## src/rtl/rf_dump_ctrl_if.sv

```systemverilog
// Bundle between the register-file sequencer and its surroundings: start/mode
// control, the register-file read/write ports and the dump output stream.
interface rf_dump_ctrl_if #(
  parameter int ADDR_W = 5,
  parameter int DATA_W = 32
);
  logic              start;
  logic              mode;
  logic              busy;
  logic              done;
  logic [ADDR_W-1:0] rf_read_reg;
  logic [DATA_W-1:0] rf_read_data;
  logic [ADDR_W-1:0] rf_write_reg;
  logic [DATA_W-1:0] rf_write_data;
  logic              rf_we;
  logic              out_valid;
  logic              out_ready;
  logic [ADDR_W-1:0] out_addr;
  logic [DATA_W-1:0] out_data;

  modport master (
    input  start, mode, rf_read_data, out_ready,
    output busy, done, rf_read_reg, rf_write_reg, rf_write_data, rf_we,
           out_valid, out_addr, out_data
  );

  modport slave (
    output start, mode, rf_read_data, out_ready,
    input  busy, done, rf_read_reg, rf_write_reg, rf_write_data, rf_we,
           out_valid, out_addr, out_data
  );
endinterface

```

## src/rtl/rf_dump_ctrl.sv

```systemverilog
// Debug sequencer that sweeps the core register file: either streams every
// register out over valid/ready, or writes zero into every register.
module rf_dump_ctrl #(
  parameter int ADDR_W = 5,
  parameter int DATA_W = 32,
  parameter int NREGS  = 32
) (
  input  logic              clk,
  input  logic              rst,
  rf_dump_ctrl_if.master    bus
);

  typedef enum logic [2:0] {
    S_IDLE  = 3'd0,
    S_ISSUE = 3'd1,
    S_LATCH = 3'd2,
    S_OUT   = 3'd3,
    S_CLR   = 3'd4,
    S_DONE  = 3'd5
  } state_t;

  localparam logic [ADDR_W-1:0] LAST_IDX  = ADDR_W'(NREGS - 1);
  localparam logic [ADDR_W-1:0] ONE_IDX   = ADDR_W'(1);
  localparam logic [ADDR_W-1:0] ZERO_IDX  = '0;
  localparam logic [DATA_W-1:0] ZERO_DATA = '0;

  state_t            state_r;
  logic [ADDR_W-1:0] idx_r;

  // Sequencer FSM; every output is a register updated alongside the state.
  always_ff @(posedge clk) begin
    if (rst) begin
      state_r           <= S_IDLE;
      idx_r             <= ZERO_IDX;
      bus.busy          <= 1'b0;
      bus.done          <= 1'b0;
      bus.rf_read_reg   <= ZERO_IDX;
      bus.rf_write_reg  <= ZERO_IDX;
      bus.rf_write_data <= ZERO_DATA;
      bus.rf_we         <= 1'b0;
      bus.out_valid     <= 1'b0;
      bus.out_addr      <= ZERO_IDX;
      bus.out_data      <= ZERO_DATA;
    end else begin
      case (state_r)
        S_IDLE: begin
          bus.done <= 1'b0;
          if (bus.start) begin
            idx_r    <= ZERO_IDX;
            bus.busy <= 1'b1;
            if (bus.mode) begin
              state_r           <= S_CLR;
              bus.rf_we         <= 1'b1;
              bus.rf_write_reg  <= ZERO_IDX;
              bus.rf_write_data <= ZERO_DATA;
            end else begin
              state_r         <= S_ISSUE;
              bus.rf_read_reg <= ZERO_IDX;
            end
          end else begin
            state_r <= S_IDLE;
          end
        end

        // Register file latches rf_read_reg at the end of this cycle.
        S_ISSUE: begin
          state_r <= S_LATCH;
        end

        S_LATCH: begin
          bus.out_data  <= bus.rf_read_data;
          bus.out_addr  <= idx_r;
          bus.out_valid <= 1'b1;
          state_r       <= S_OUT;
        end

        // Only this state stalls; the next read is not issued until accepted.
        S_OUT: begin
          if (bus.out_ready) begin
            bus.out_valid <= 1'b0;
            if (idx_r == LAST_IDX) begin
              state_r  <= S_DONE;
              bus.busy <= 1'b0;
              bus.done <= 1'b1;
            end else begin
              idx_r           <= idx_r + ONE_IDX;
              bus.rf_read_reg <= idx_r + ONE_IDX;
              state_r         <= S_ISSUE;
            end
          end else begin
            state_r <= S_OUT;
          end
        end

        S_CLR: begin
          if (idx_r == LAST_IDX) begin
            bus.rf_we <= 1'b0;
            bus.busy  <= 1'b0;
            bus.done  <= 1'b1;
            state_r   <= S_DONE;
          end else begin
            idx_r            <= idx_r + ONE_IDX;
            bus.rf_write_reg <= idx_r + ONE_IDX;
            state_r          <= S_CLR;
          end
        end

        S_DONE: begin
          bus.done <= 1'b0;
          state_r  <= S_IDLE;
        end

        default: begin
          state_r       <= S_IDLE;
          bus.busy      <= 1'b0;
          bus.done      <= 1'b0;
          bus.rf_we     <= 1'b0;
          bus.out_valid <= 1'b0;
        end
      endcase
    end
  end

endmodule

```

## src/flat_wrapper.sv

```systemverilog
// flat-port wrapper written by rule: the top's interface ports become plain ports
module rf_dump_ctrl_flat 
#(
  parameter int ADDR_W = 5,
  parameter int DATA_W = 32,
  parameter int NREGS  = 32
)
  (clk, rst, bus_start, bus_mode, bus_rf_read_data, bus_out_ready, bus_busy, bus_done, bus_rf_read_reg, bus_rf_write_reg, bus_rf_write_data, bus_rf_we, bus_out_valid, bus_out_addr, bus_out_data);
  rf_dump_ctrl_if #(.ADDR_W(ADDR_W), .DATA_W(DATA_W)) bus_i ();
  input  logic clk;
  input  logic rst;
  input wire logic [$bits(bus_i.start)-1:0] bus_start;
  input wire logic [$bits(bus_i.mode)-1:0] bus_mode;
  input wire logic [$bits(bus_i.rf_read_data)-1:0] bus_rf_read_data;
  input wire logic [$bits(bus_i.out_ready)-1:0] bus_out_ready;
  output wire logic [$bits(bus_i.busy)-1:0] bus_busy;
  output wire logic [$bits(bus_i.done)-1:0] bus_done;
  output wire logic [$bits(bus_i.rf_read_reg)-1:0] bus_rf_read_reg;
  output wire logic [$bits(bus_i.rf_write_reg)-1:0] bus_rf_write_reg;
  output wire logic [$bits(bus_i.rf_write_data)-1:0] bus_rf_write_data;
  output wire logic [$bits(bus_i.rf_we)-1:0] bus_rf_we;
  output wire logic [$bits(bus_i.out_valid)-1:0] bus_out_valid;
  output wire logic [$bits(bus_i.out_addr)-1:0] bus_out_addr;
  output wire logic [$bits(bus_i.out_data)-1:0] bus_out_data;
  assign bus_i.start = bus_start;
  assign bus_i.mode = bus_mode;
  assign bus_i.rf_read_data = bus_rf_read_data;
  assign bus_i.out_ready = bus_out_ready;
  assign bus_busy = bus_i.busy;
  assign bus_done = bus_i.done;
  assign bus_rf_read_reg = bus_i.rf_read_reg;
  assign bus_rf_write_reg = bus_i.rf_write_reg;
  assign bus_rf_write_data = bus_i.rf_write_data;
  assign bus_rf_we = bus_i.rf_we;
  assign bus_out_valid = bus_i.out_valid;
  assign bus_out_addr = bus_i.out_addr;
  assign bus_out_data = bus_i.out_data;
  rf_dump_ctrl #(.ADDR_W(ADDR_W), .DATA_W(DATA_W), .NREGS(NREGS)) u_core (.clk(clk), .rst(rst), .bus(bus_i));
endmodule
```

## config.mk

```make
export PLATFORM = ihp-sg13g2
export DESIGN_NAME = rf_dump_ctrl_flat
export DESIGN_NICKNAME = d
export VERILOG_FILES = /design/src/rtl/rf_dump_ctrl_if.sv /design/src/rtl/rf_dump_ctrl.sv /design/src/flat_wrapper.sv
export SDC_FILE = /design/constraint.sdc
export NUM_CORES = 1
export LEC_CHECK = 0
export BUFFER_PORTS_ARGS = -buffer_cell sg13g2_buf_2
export CELL_PAD_IN_SITES_DETAIL_PLACEMENT = 0
export CELL_PAD_IN_SITES_GLOBAL_PLACEMENT = 1
export CORE_MARGIN = 22
export CORE_UTILIZATION = 41
export DETAILED_ROUTE_END_ITERATION = 8
export PLACE_DENSITY_LB_ADDON = 0.1
export SLEW_MARGIN = 20
export SYNTH_ARGS = -nofsm -noshare
export SYNTH_HDL_FRONTEND = slang
export SYNTH_SLANG_ARGS = --single-unit
```

## constraint.sdc

```tcl
create_clock -name clk -period 2.3 [get_ports clk]
set_clock_uncertainty 0.15 [all_clocks]
set_input_delay 0.46 -clock clk [delete_from_list [all_inputs] [get_ports clk]]
set_output_delay 0.46 -clock clk [all_outputs]
set_load 0.01 [all_outputs]
```

[Word-level counts from Yosys, hierarchy flattened]
Index checks and enable logic that the tools add are counted.
W data, S select, Z words.
Storage, ports and cells
  register bits: 59
  word-level logic and storage cells: 74
  output and inout bits: 83
Operators by class
  $add $sub $neg: 1
  reductions and logical operators: 15
  equal/unequal tests: 13
  multiplexer cells: 31
  bitwise gates (word level): 4
Operators by type and width (number)
  $mux W5: 9
  $pmux W5 S2: 2
  $pmux W3 S5: 1
  $pmux W5 S3: 1
  $mux W3: 4
  $ne A2 B2 Y1 const B: 6
  $mux W1: 10
  $pmux W1 S3: 3
  $reduce_and A4 Y1: 2
  $reduce_or A4 Y1: 2
  $eq A3 B2 Y1 const B: 2
  $eq A3 B3 Y1 const B: 2
  $reduce_and A3 Y1: 2
  $add A5 B1 Y5 const B: 1
  $eq A5 B5 Y1 const B: 1
  $reduce_and A5 Y1: 1
  $not A1 Y1: 4
  $pmux W1 S4: 1
  $reduce_and A2 Y1: 2
  $reduce_bool A2 Y1: 2
  $eq A3 B1 Y1 const B: 1
  $logic_not A3 Y1: 1
  $reduce_bool A3 Y1: 1
  $reduce_or A3 Y1: 1
  other kinds (2): 2

[Longest topological paths before layout]
Gate-level depths: netlist of the first run.
  depth after elaboration: 4
  depth in mapped cells: 7

[Worst setup path after synthesis of the first run]
OpenSTA, ideal clock, no wires.
  kind: input to register
  start point: in bus_out_ready
  end point: reg u_core.idx_r[4]
  setup slack: 1.021 ns
  stages on the path: 5
  required time: 2.031 ns
  library setup time: 0.119 ns
  data arrival time: 1.010 ns
  cell sequence: and2_1 a22oi_1 o21ai_1 nor2_1 a21o_1
On the way
  word-level cells in the longest chain between the ends: 2
Ends and longest elaborated chain
  start, declared: line flat_wrapper.sv:15  | input wire logic [$bits(bus_i.out_ready)-1:0] bus_out_ready;
  $ne A2 B2 Y1 (no source line)
  $reduce_and A3 Y1 (no source line)
  end signal, assigned: line rf_dump_ctrl.sv:86  | idx_r <= idx_r + ONE_IDX;
  end signal, assigned: line rf_dump_ctrl.sv:102  | idx_r <= idx_r + ONE_IDX;
  end, declared: line rf_dump_ctrl.sv:28  | logic [ADDR_W-1:0] idx_r;
Every way passes these cells.
A chain may end at the register's enable or synchronous reset.

[Worst setup path after layout of the first run]
  start point: reg u_core.idx_r[1]
  end point: reg u_core.bus.rf_write_reg[0] (netlist name)
On the way
  word-level cells in the longest chain between the ends: 3
Ends and longest elaborated chain
  $eq A5 B5 Y1: line rf_dump_ctrl.sv:96  | if (idx_r == LAST_IDX) begin
  $ne A2 B2 Y1 (no source line)
  $reduce_and A4 Y1 (no source line)
Every way passes these cells.

==> qor.csv, run 1 <==
stage;metric;value;unit
status;outcome;finished with violations;
status;violations;max-fanout violations;
clock_tree;root_buffer;buf_4;
hold_path;hp-start;u_core.bus.rf_write_reg[2];
final_layout;top_register;u_core.bus.out_data;
detailed_routing;viasPerCell;4.87;
hold_path;hold_path_depth;2;
sta;hold_viol_final;0;
placed_design;hpwl;9450;um
pwr;powerDensity;361;mW/mm^2
synthesis;synth_seq_cells;59;
worst_setup_path;worst_path_max_delay_cell;a221oi_1;
global_routing;gr-total-overflow;0;
detailed_routing;vias;2436;
worst_setup_path;r2r_cells;5;
clock_tree;postCtsSetupBuffers;0;
synthesis;syn_inst;330;
clock_tree;clockBufferDepth;2;
synthesis;ys_warn_count;1;
pwr;ir_drop;5.78;mV
sta;finalWorstSetupSlack;819;ps
final_layout;diodes;0;
synthesis;syn_area;0.00516;mm^2
clock_tree;clk_latency;330;ps
sta;max_slew_margin;0.863;
sta;drv_fanout;1;
worst_setup_path;end_kind;register;
floorplanning;tapCellCount;0;
worst_setup_path;crit_required;2340;ps
floorplanning;fp.coreArea;0.0123;mm^2
global_routing;grtUsageTotal;0.0659;
final_layout;fillers;737;
floorplanning;dieArea;0.0244;mm^2
synthesis;synthTopCellsByArea;dfrbpq_1 56%, nand2_1 13%, a21oi_1 8.1%, buf_1 5.9%, o21ai_1 2.8%;
global_routing;grt_start_max_net_pins;17;
floorplanning;io_pins;120;
sta;fin_setup_tns;0;ps
detailed_routing;drt-total-wl;11600;um
pwr;seqPwrFrac;0.592;
worst_setup_path;reg2reg_setup_slack;820;ps
hold_path;hp-class;register to register;
final_layout;syn_to_final_growth;31.3;%
pwr;p_int;2.03;mW
worst_setup_path;crit_chain;nand3_1 > or2_1 > a221oi_1 > nand2_1 > o21ai_1;
worst_setup_path;crit_path_start;u_core.idx_r[1];
pwr;switching_share;0.171;
global_routing;antenna_found_initial;0;
worst_setup_path;critPathLaunchType;register;
clock_tree;cts_resized;0;
sta;min_period;1480;ps
detailed_routing;drtIter0Drc;106;
worst_setup_path;critical_path_class;register to register;
worst_setup_path;critPathMaxStageDelay;330;ps
sta;finalMaxSlewViolations;0;
floorplanning;start_util;0.421;
flow_run;cap_violations;0;
clock_tree;cts_tree;built;
worst_setup_path;arrival;1520;ps
clock_tree;cts_sinks;59;
sta;hold_ws;133;ps
final_layout;drive_gt1_frac;0.212;
detailed_routing;metal2_length;6050;um
floorplanning;die_height;156;um
detailed_routing;wl_metal3;5420;um
global_routing;grt_first_pass_wirelength;17500;um
floorplanning;num_rows;29;
synthesis;synth_ff_type;dfrbpq_1;
clock_tree;cts_hold_buf;0;
placed_design;port_buffers;87;
global_routing;grt_pass1_vias;2658;
worst_setup_path;reg2reg_from;u_core.idx_r[1];
sta;post-route-period-util;0.644;
worst_setup_path;r2r_end;u_core.bus.rf_write_reg[0];
worst_setup_path;cp-endpoint;u_core.bus.rf_write_reg[0];
pwr;leakage;367;nW
final_layout;nets;534;
floorplanning;die_w;156;um
worst_setup_path;crit_fanout;7;
pwr;p_comb_frac;0.070;
detailed_routing;dr.pass1.iters;4;
sta;rsz0062_at_grt;false;
clock_tree;path_clk_slew;30;ps
sta;timing.fmax;675;MHz
sta;setup_viol;0;
detailed_routing;antenna_left;0;
synthesis;synth_cell_types;29;
clock_tree;numCtsBuffers;17;
pwr;power.share.clock;0.337;
sta;tightest_slew;343;ps
final_layout;largest_register_ffs;32;
clock_tree;ctsHtreeMaxLevel;4;
synthesis;yosys.area.top_type;dfrbpq_1;
detailed_routing;wl_per_cell;23.1;um
detailed_routing;drc_errors;0;
synthesis;synth_area_per_cell;15.6;um^2
placed_design;place_ws;667;ps
detailed_routing;wl_metal4;86;um
pwr;power.switching;0.418;mW
placed_design;gp_congestion;0.533;
synthesis;synth_seq_area_share;0.561;
synthesis;yosys.area.top_type_share;0.561;
-- worst min-delay path by stage --
stage	to	slack (ps)
5_1_grt	u_core.bus.rf_read_reg[2]	120
6_report	u_core.bus.rf_write_reg[2]	130
2_1_floorplan	u_core.bus.rf_write_reg[0]	140
4_1_cts	u_core.bus.rf_write_reg[1]	140
3_3_place_gp	u_core.bus.rf_write_reg[1]	120
3_5_place_dp	u_core.bus.rf_write_reg[3]	130
-- per-stage QoR --
stage	utilization	cells	cell area, um^2	power, mW
global placement	0.518	478	6350	1.63
global route	0.552	500	6770	2.54
floorplan	-	419	5800	1.57
finish	0.552	500	6770	2.44
detailed placement	0.518	478	6350	1.63
CTS	0.552	500	6770	2.47
-- logic make-up (layout without fill, tap and decap cells) --
family                    Yosys count  count (layout)  synth area share
and+or+nand+nor                   138             138             0.211
AOI/OAI and AO/OA                  72              72             0.133
DFF                                59              59             0.561
buffers and inverters              56             137            0.0837
other                               2              91           0.00282
xor gates and xnor gates            2               2           0.00563
muxes                               1               1           0.00352
-- cell usage in the layout, fill, tap and decap left out --
cell type,count
a21o_1,3
a21oi_1,46
a221oi_1,2
a22oi_1,5
and2_1,6
and3_1,1
buf_1,21
buf_2,87
buf_4,1
buf_8,16
dfrbpq_1,59
inv_1,12
mux2_1,1
nand2_1,89
nand2b_1,3
nand3_1,9
nand3b_1,1
nand4_1,1
nor2_1,10
nor2_2,2
nor2b_1,4
nor3_1,4
nor4_1,2
o21ai_1,16
or2_1,6
tiehi,59
tielo,32
xnor2_1,1
xor2_1,1
-- synthesized netlist by cell type, types with 3 or more instances --
cell type,count
nor3_1,4
a21oi_1,46
a21o_1,3
nand3_1,9
nand2b_1,3
buf_2,4
nor2b_1,4
or2_1,6
o21ai_1,16
nand2_1,89
a22oi_1,5
nor2_1,10
inv_1,7
buf_1,42
and2_1,6
dfrbpq_1,59
-- cell type report --
type | instances | area, um^2 | share of cell area
Clock buffer | 17 | 392 | 0.0579
Clock inverter | 5 | 27.2 | 0.00402
Inverter | 7 | 38.1 | 0.00563
Multi-Input combinational cell | 213 | 1820 | 0.269
Sequential cell | 59 | 2890 | 0.427
Tie cell | 91 | 660 | 0.0976
Timing Repair Buffer | 108 | 942 | 0.139
-- worst max-delay path, delay by kind of cell, from the launching register on --
family           cells  cell delay, ps
AND/OR/NAND/NOR      3             560
flip-flops           1             250
AO/OA/AOI/OAI        2             380
-- power by group through the flow --
| stage | combinational (mW) | clock, mW | sequential [mW] |
|---|---|---|---|
| 2_1_floorplan | 0.106 | 0 | 1.47 |
| 5_1_grt | 0.195 | 0.894 | 1.45 |
| 3_5_place_dp | 0.170 | 0 | 1.46 |
| 4_1_cts | 0.170 | 0.848 | 1.45 |
| 3_3_place_gp | 0.169 | 0 | 1.46 |
| 6_report | 0.172 | 0.825 | 1.45 |
-- layer usage --
layer	vias to the layer above	share of wire	track usage
Metal1	1354	-	-
Metal2	1061	0.52	0.158
Metal3	21	0.47	0.111
Metal4	0	0.0074	0
Metal5	-	0	0
(Power assumes the default switching activity.)
==> run 2: changes to the inputs <==
Settings changed: CORE_UTILIZATION 41 to 34.
Clock period 2.3 ns to 1.2 ns, I/O delays scaled along.
==> qor.csv, run 2 (same netlist as run 1, synthesis figures left out) <==
stage;metric;value;unit
status;outcome;finished with violations;
status;violations;max-fanout violations;
worst_setup_path;worst_path_max_delay_cell;dfrbpq_1;
worst_setup_path;critical_path_class;register to register;
placed_design;port_buffers;87;
floorplanning;dieArea;0.0279;mm^2
final_layout;largest_register_ffs;32;
final_layout;syn_to_final_growth;49.0;%
floorplanning;io_pins;120;
final_layout;top_register;u_core.bus.out_data;
placed_design;hpwl;9720;um
clock_tree;ctsHtreeMaxLevel;4;
clock_tree;root_buffer;buf_4;
pwr;ir_drop;34.7;mV
global_routing;gr-total-overflow;0;
final_layout;final_common_cell;buf_2;
clock_tree;clk_latency;330;ps
global_routing;grtUsageTotal;0.0615;
final_layout;nets;599;
worst_setup_path;cp_top_family;compound AO/OA/AOI/OAI gates;
global_routing;grt_first_pass_wirelength;19200;um
clock_tree;numCtsBuffers;17;
detailed_routing;vias;2636;
clock_tree;cts_tree;built;
placed_design;gp_congestion;0.536;
final_layout;fillers;920;
clock_tree;clockBufferDepth;2;
floorplanning;num_rows;32;
worst_setup_path;end_kind;register;
floorplanning;fp.coreArea;0.0149;mm^2
pwr;powerDensity;624;mW/mm^2
detailed_routing;drtIter0Drc;57;
pwr;leakage;481;nW
detailed_routing;antenna_left;0;
final_layout;final_cell_mix;102 x buf_2, 84 x nand2_1, 59 x tiehi, 56 x dfrbpq_1, 45 x a21oi_1;
final_layout;drive_gt1_frac;0.248;
worst_setup_path;arrival;1190;ps
global_routing;antenna_found_initial;0;
flow_run;cap_violations;0;
detailed_routing;wl_per_cell;21.5;um
hold_path;hp-class;input pin to register;
floorplanning;tapCellCount;0;
worst_setup_path;crit_top_cell;o21ai_1;
sta;rsz0062_at_grt;true;
clock_tree;path_clk_slew;30;ps
worst_setup_path;critPathMaxStageDelay;180;ps
floorplanning;start_util;0.347;
final_layout;register_area;0.00290;mm^2
final_layout;final_core_util;0.517;
detailed_routing;drc_errors;0;
sta;min_period;1140;ps
global_routing;grt_start_max_net_pins;17;
clock_tree;cts_sinks;59;
final_layout;instances_no_fill;565;
final_layout;diodes;0;
detailed_routing;drt-total-wl;12200;um
worst_setup_path;critPathLaunchType;register;
sta;finalMaxSlewViolations;0;
sta;setup_viol;0;
worst_setup_path;crit_required;1250;ps
worst_setup_path;crit_fanout;7;
sta;max_slew_margin;0.926;
detailed_routing;viasPerCell;4.67;
final_layout;multi_input_area;0.00186;mm^2
worst_setup_path;crit_chain;nand3_1 > buf_2 > nor2_2 > a21oi_2 > o21ai_1 > o21ai_1;
worst_setup_path;cp_num_buf_inv;1;
sta;timing.fmax;875;MHz
floorplanning;die_height;167;um
sta;tightest_slew;186;ps
floorplanning;die_w;167;um
global_routing;grt_pass1_vias;2934;
placed_design;dpl.cell_count;501;
sta;hold_viol_final;0;
sta;drv_fanout;1;
detailed_routing;dr.pass1.iters;4;
sta;post-route-period-util;0.953;
-- run 2: final timing paths --
check / start / end / slack (ps) / depth (start not counted)
worst max-delay path: u_core.idx_r[2] / u_core.bus.busy / 60 / 6
worst max register to register: u_core.idx_r[2] / u_core.bus.busy / 60 / 6
worst min-delay path: bus_mode / u_core.bus.rf_we / 70 / 4
worst min register to register: u_core.bus.out_data[3] / u_core.bus.out_data[3] / 140 / 2
-- run 2: worst register-to-register path, stage delays in order (launching register included) --
cell and delay [ps]:
dfrbpq_1 180, nand3_1 110, buf_2 120, nor2_2 140, a21oi_2 90, o21ai_1 140, o21ai_1 90
-- run 2: repair_timing --
action                                 in CTS  in global routing
gates resized for setup                     3                 17
setup buffers                               0                  7
endpoints found under the hold margin      35                  0
pin swaps                                   0                 12
hold buffers                               35                  0
setup endpoints to repair                  33                 41
-- run 2: where the power goes --
| group | total [mW] | switching [mW] | internal (mW) |
|---|---|---|---|
| Combinational | 0.444 | 0.231 | 0.213 |
| Sequential | 2.78 | 0.0224 | 2.75 |
| Clock | 1.57 | 0.559 | 1.01 |
-- run 2: cell type report --
cell class / count / area share
Sequential cell: 59 / 0.377
Multi-Input combinational cell: 213 / 0.242
Timing Repair Buffer: 173 / 0.236
Tie cell: 91 / 0.0860
Clock buffer: 17 / 0.0510
Inverter: 7 / 0.00496
Clock inverter: 5 / 0.00354
-- run 2: per-stage QoR --
stage          total power [mW]  worst slack [ps]  hold WS (ps)  TNS, ps  area (um^2)
2_1_floorplan              3.01             -16.1           144    -60.5         5800
3_3_place_gp               3.15             -14.2           131    -45.9         6580
3_5_place_dp               3.15             -29.7           136     -185         6580
4_1_cts                    4.83              5.90          51.2        0         7580
5_1_grt                    4.99             -44.2          63.1     -397         7680
6_report                   4.79              56.5          67.6        0         7680
-- run 2: layer usage --
layer   up-vias  routed length [um]  part of all wire  global-route usage
Metal4        0                   5           0.00041                   0
Metal2     1146                6780              0.56               0.152
Metal1     1484                   -                 -                   -
Metal3        6                5370              0.44              0.0997
Metal5        -                   0                 0                   0
==> run 3: changes to the inputs <==
--- a/config.mk
+++ b/config.mk
@@ -8,6 +8,6 @@
 export BUFFER_PORTS_ARGS = -buffer_cell sg13g2_buf_2
-export CELL_PAD_IN_SITES_DETAIL_PLACEMENT = 0
-export CELL_PAD_IN_SITES_GLOBAL_PLACEMENT = 1
+export CELL_PAD_IN_SITES_DETAIL_PLACEMENT = 1
+export CELL_PAD_IN_SITES_GLOBAL_PLACEMENT = 2
 export CORE_MARGIN = 22
-export CORE_UTILIZATION = 34
+export CORE_UTILIZATION = 28
 export DETAILED_ROUTE_END_ITERATION = 8
--- a/constraint.sdc
+++ b/constraint.sdc
@@ -4,2 +4,2 @@
 set_output_delay 0.24 -clock clk [all_outputs]
-set_load 0.01 [all_outputs]
+set_load 0.005 [all_outputs]
==> qor.csv, run 3 (same netlist as run 1, synthesis figures left out) <==
stage;metric;value;unit
floorplanning;dieArea;0.0323;mm^2
sta;max_slew_margin;0.926;
sta;hold_ws;14.8;ps
detailed_routing;dr.pass1.iters;4;
final_layout;fillers;1278;
final_layout;multi_input_area;0.00189;mm^2
clock_tree;cts_tree;built;
global_routing;grt_pass1_vias;2911;
worst_setup_path;critical_path_class;register to register;
final_layout;final_common_cell;buf_2;
worst_setup_path;arrival;1280;ps
pwr;powerDensity;622;mW/mm^2
global_routing;grtUsageTotal;0.0583;
detailed_routing;wl_metal4;62;um
global_routing;gr-total-overflow;0;
placed_design;gp_congestion;0.513;
detailed_routing;antenna_left;0;
detailed_routing;drc_errors;0;
pwr;ir_drop;7.58;mV
floorplanning;fp.coreArea;0.0179;mm^2
sta;drv_fanout;1;
detailed_routing;wl_metal3;6030;um
sta;timing.fmax;823;MHz
final_layout;nets;603;
sta;min_period;1220;ps
floorplanning;start_util;0.288;
placed_design;dpl.cell_count;505;
clock_tree;root_buffer;buf_4;
sta;post-route-period-util;1.01;
clock_tree;ctsHtreeMaxLevel;4;
hold_path;hp-class;input pin to register;
pwr;leakage;631;nW
global_routing;antenna_found_initial;0;
floorplanning;tapCellCount;0;
clock_tree;clk_latency;330;ps
placed_design;port_buffers;87;
detailed_routing;metal2_length;7620;um
detailed_routing;vias;2666;
floorplanning;die_height;180;um
final_layout;largest_register_ffs;32;
detailed_routing;drt-total-wl;13700;um
final_layout;instances_no_fill;569;
placed_design;hpwl;10800;um
clock_tree;clockBufferDepth;2;
final_layout;syn_to_final_growth;50.2;%
detailed_routing;wl_per_cell;24.1;um
sta;hold_viol_final;0;
status;outcome;finished with violations;
worst_setup_path;crit_required;1260;ps
floorplanning;die_w;180;um
flow_run;cap_violations;0;
clock_tree;path_clk_slew;30;ps
worst_setup_path;crit_fanout;5;
clock_tree;cts_sinks;59;
detailed_routing;viasPerCell;4.69;
floorplanning;io_pins;120;
sta;rsz0062_at_grt;true;
sta;tightest_slew;187;ps
worst_setup_path;end_kind;register;
global_routing;grt_first_pass_wirelength;20300;um
final_layout;drive_gt1_frac;0.260;
floorplanning;num_rows;35;
clock_tree;numCtsBuffers;17;
global_routing;grt_start_max_net_pins;17;
final_layout;diodes;0;
sta;finalWorstSetupSlack;-15.6;ps
sta;finalMaxSlewViolations;0;
final_layout;register_area;0.00290;mm^2
worst_setup_path;critPathLaunchType;register;
final_layout;final_cell_mix;103 x buf_2, 85 x nand2_1, 59 x tiehi, 56 x dfrbpq_1, 43 x a21oi_1;
sta;setup_viol;1;
status;violations;max-fanout violations, negative setup slack;
final_layout;top_register;u_core.bus.out_data;
detailed_routing;drtIter0Drc;54;
==> run 3: worst max-delay path, cell delays in order, from the launching register on <==
cell and delay, ps:
dfrbpq_1 180, nand3_1 130, buf_2 120, nor2_2 130, o21ai_1 110, buf_1 90
nor2_2 60, a21o_1 120
==> run 3: report_power, final <==
group / internal [mW] / switching, mW
sequential: 2.75 / 0.0222
clock: 1.01 / 0.597
combinational: 0.213 / 0.221
total: 3.98 / 0.839
==> run 3: repair_timing <==
action,in CTS,in global routing
pin swaps,2,20
hold buffers,33,0
setup buffers,1,8
endpoints found under the hold margin,33,0
endpoints found under the setup margin,9,20
resized for setup,1,22
==> run 3: metal layers <==
metal / track usage / vias up / share of wire
Metal5: 0 / - / 0
Metal4: 0 / 0 / 0.0045
Metal3: 0.0903 / 16 / 0.44
Metal2: 0.150 / 1163 / 0.56
Metal1: - / 1487 / -
==> run 3: metrics by stage <==
| stage | util | setup slack (ps) | total power [mW] | setup TNS [ps] | instance area [um^2] |
|---|---|---|---|---|---|
| finish | 0.433 | -15.6 | 4.82 | -15.6 | 7750 |
| global placement | 0.370 | 4.96 | 3.14 | 0 | 6630 |
| floorplan | - | -16.1 | 2.99 | -60.5 | 5800 |
| detailed placement | 0.370 | -3.48 | 3.15 | -5.42 | 6630 |
| CTS | 0.424 | 0.759 | 4.85 | 0 | 7600 |
| global route | 0.433 | -86.3 | 5.01 | -652 | 7750 |
==> run 3: path summary, 6_finish.rpt <==
check                           slack [ps]                    from  depth (start not counted)                      to
worst min-delay path                    10           bus_out_ready                          4    u_core.bus.out_valid
worst max-delay path                   -20         u_core.idx_r[0]                          7         u_core.idx_r[4]
worst max register to register         -20         u_core.idx_r[0]                          7         u_core.idx_r[4]
worst min register to register         140  u_core.bus.out_data[8]                          2  u_core.bus.out_data[8]
==> run 3: final cells by class <==
| type | instances | share of cell area |
|---|---|---|
| Tie cell | 91 | 0.0852 |
| Inverter | 7 | 0.00492 |
| Clock buffer | 17 | 0.0506 |
| Clock inverter | 5 | 0.00351 |
| Multi-Input combinational cell | 213 | 0.244 |
| Sequential cell | 59 | 0.374 |
| Timing Repair Buffer | 177 | 0.238 |
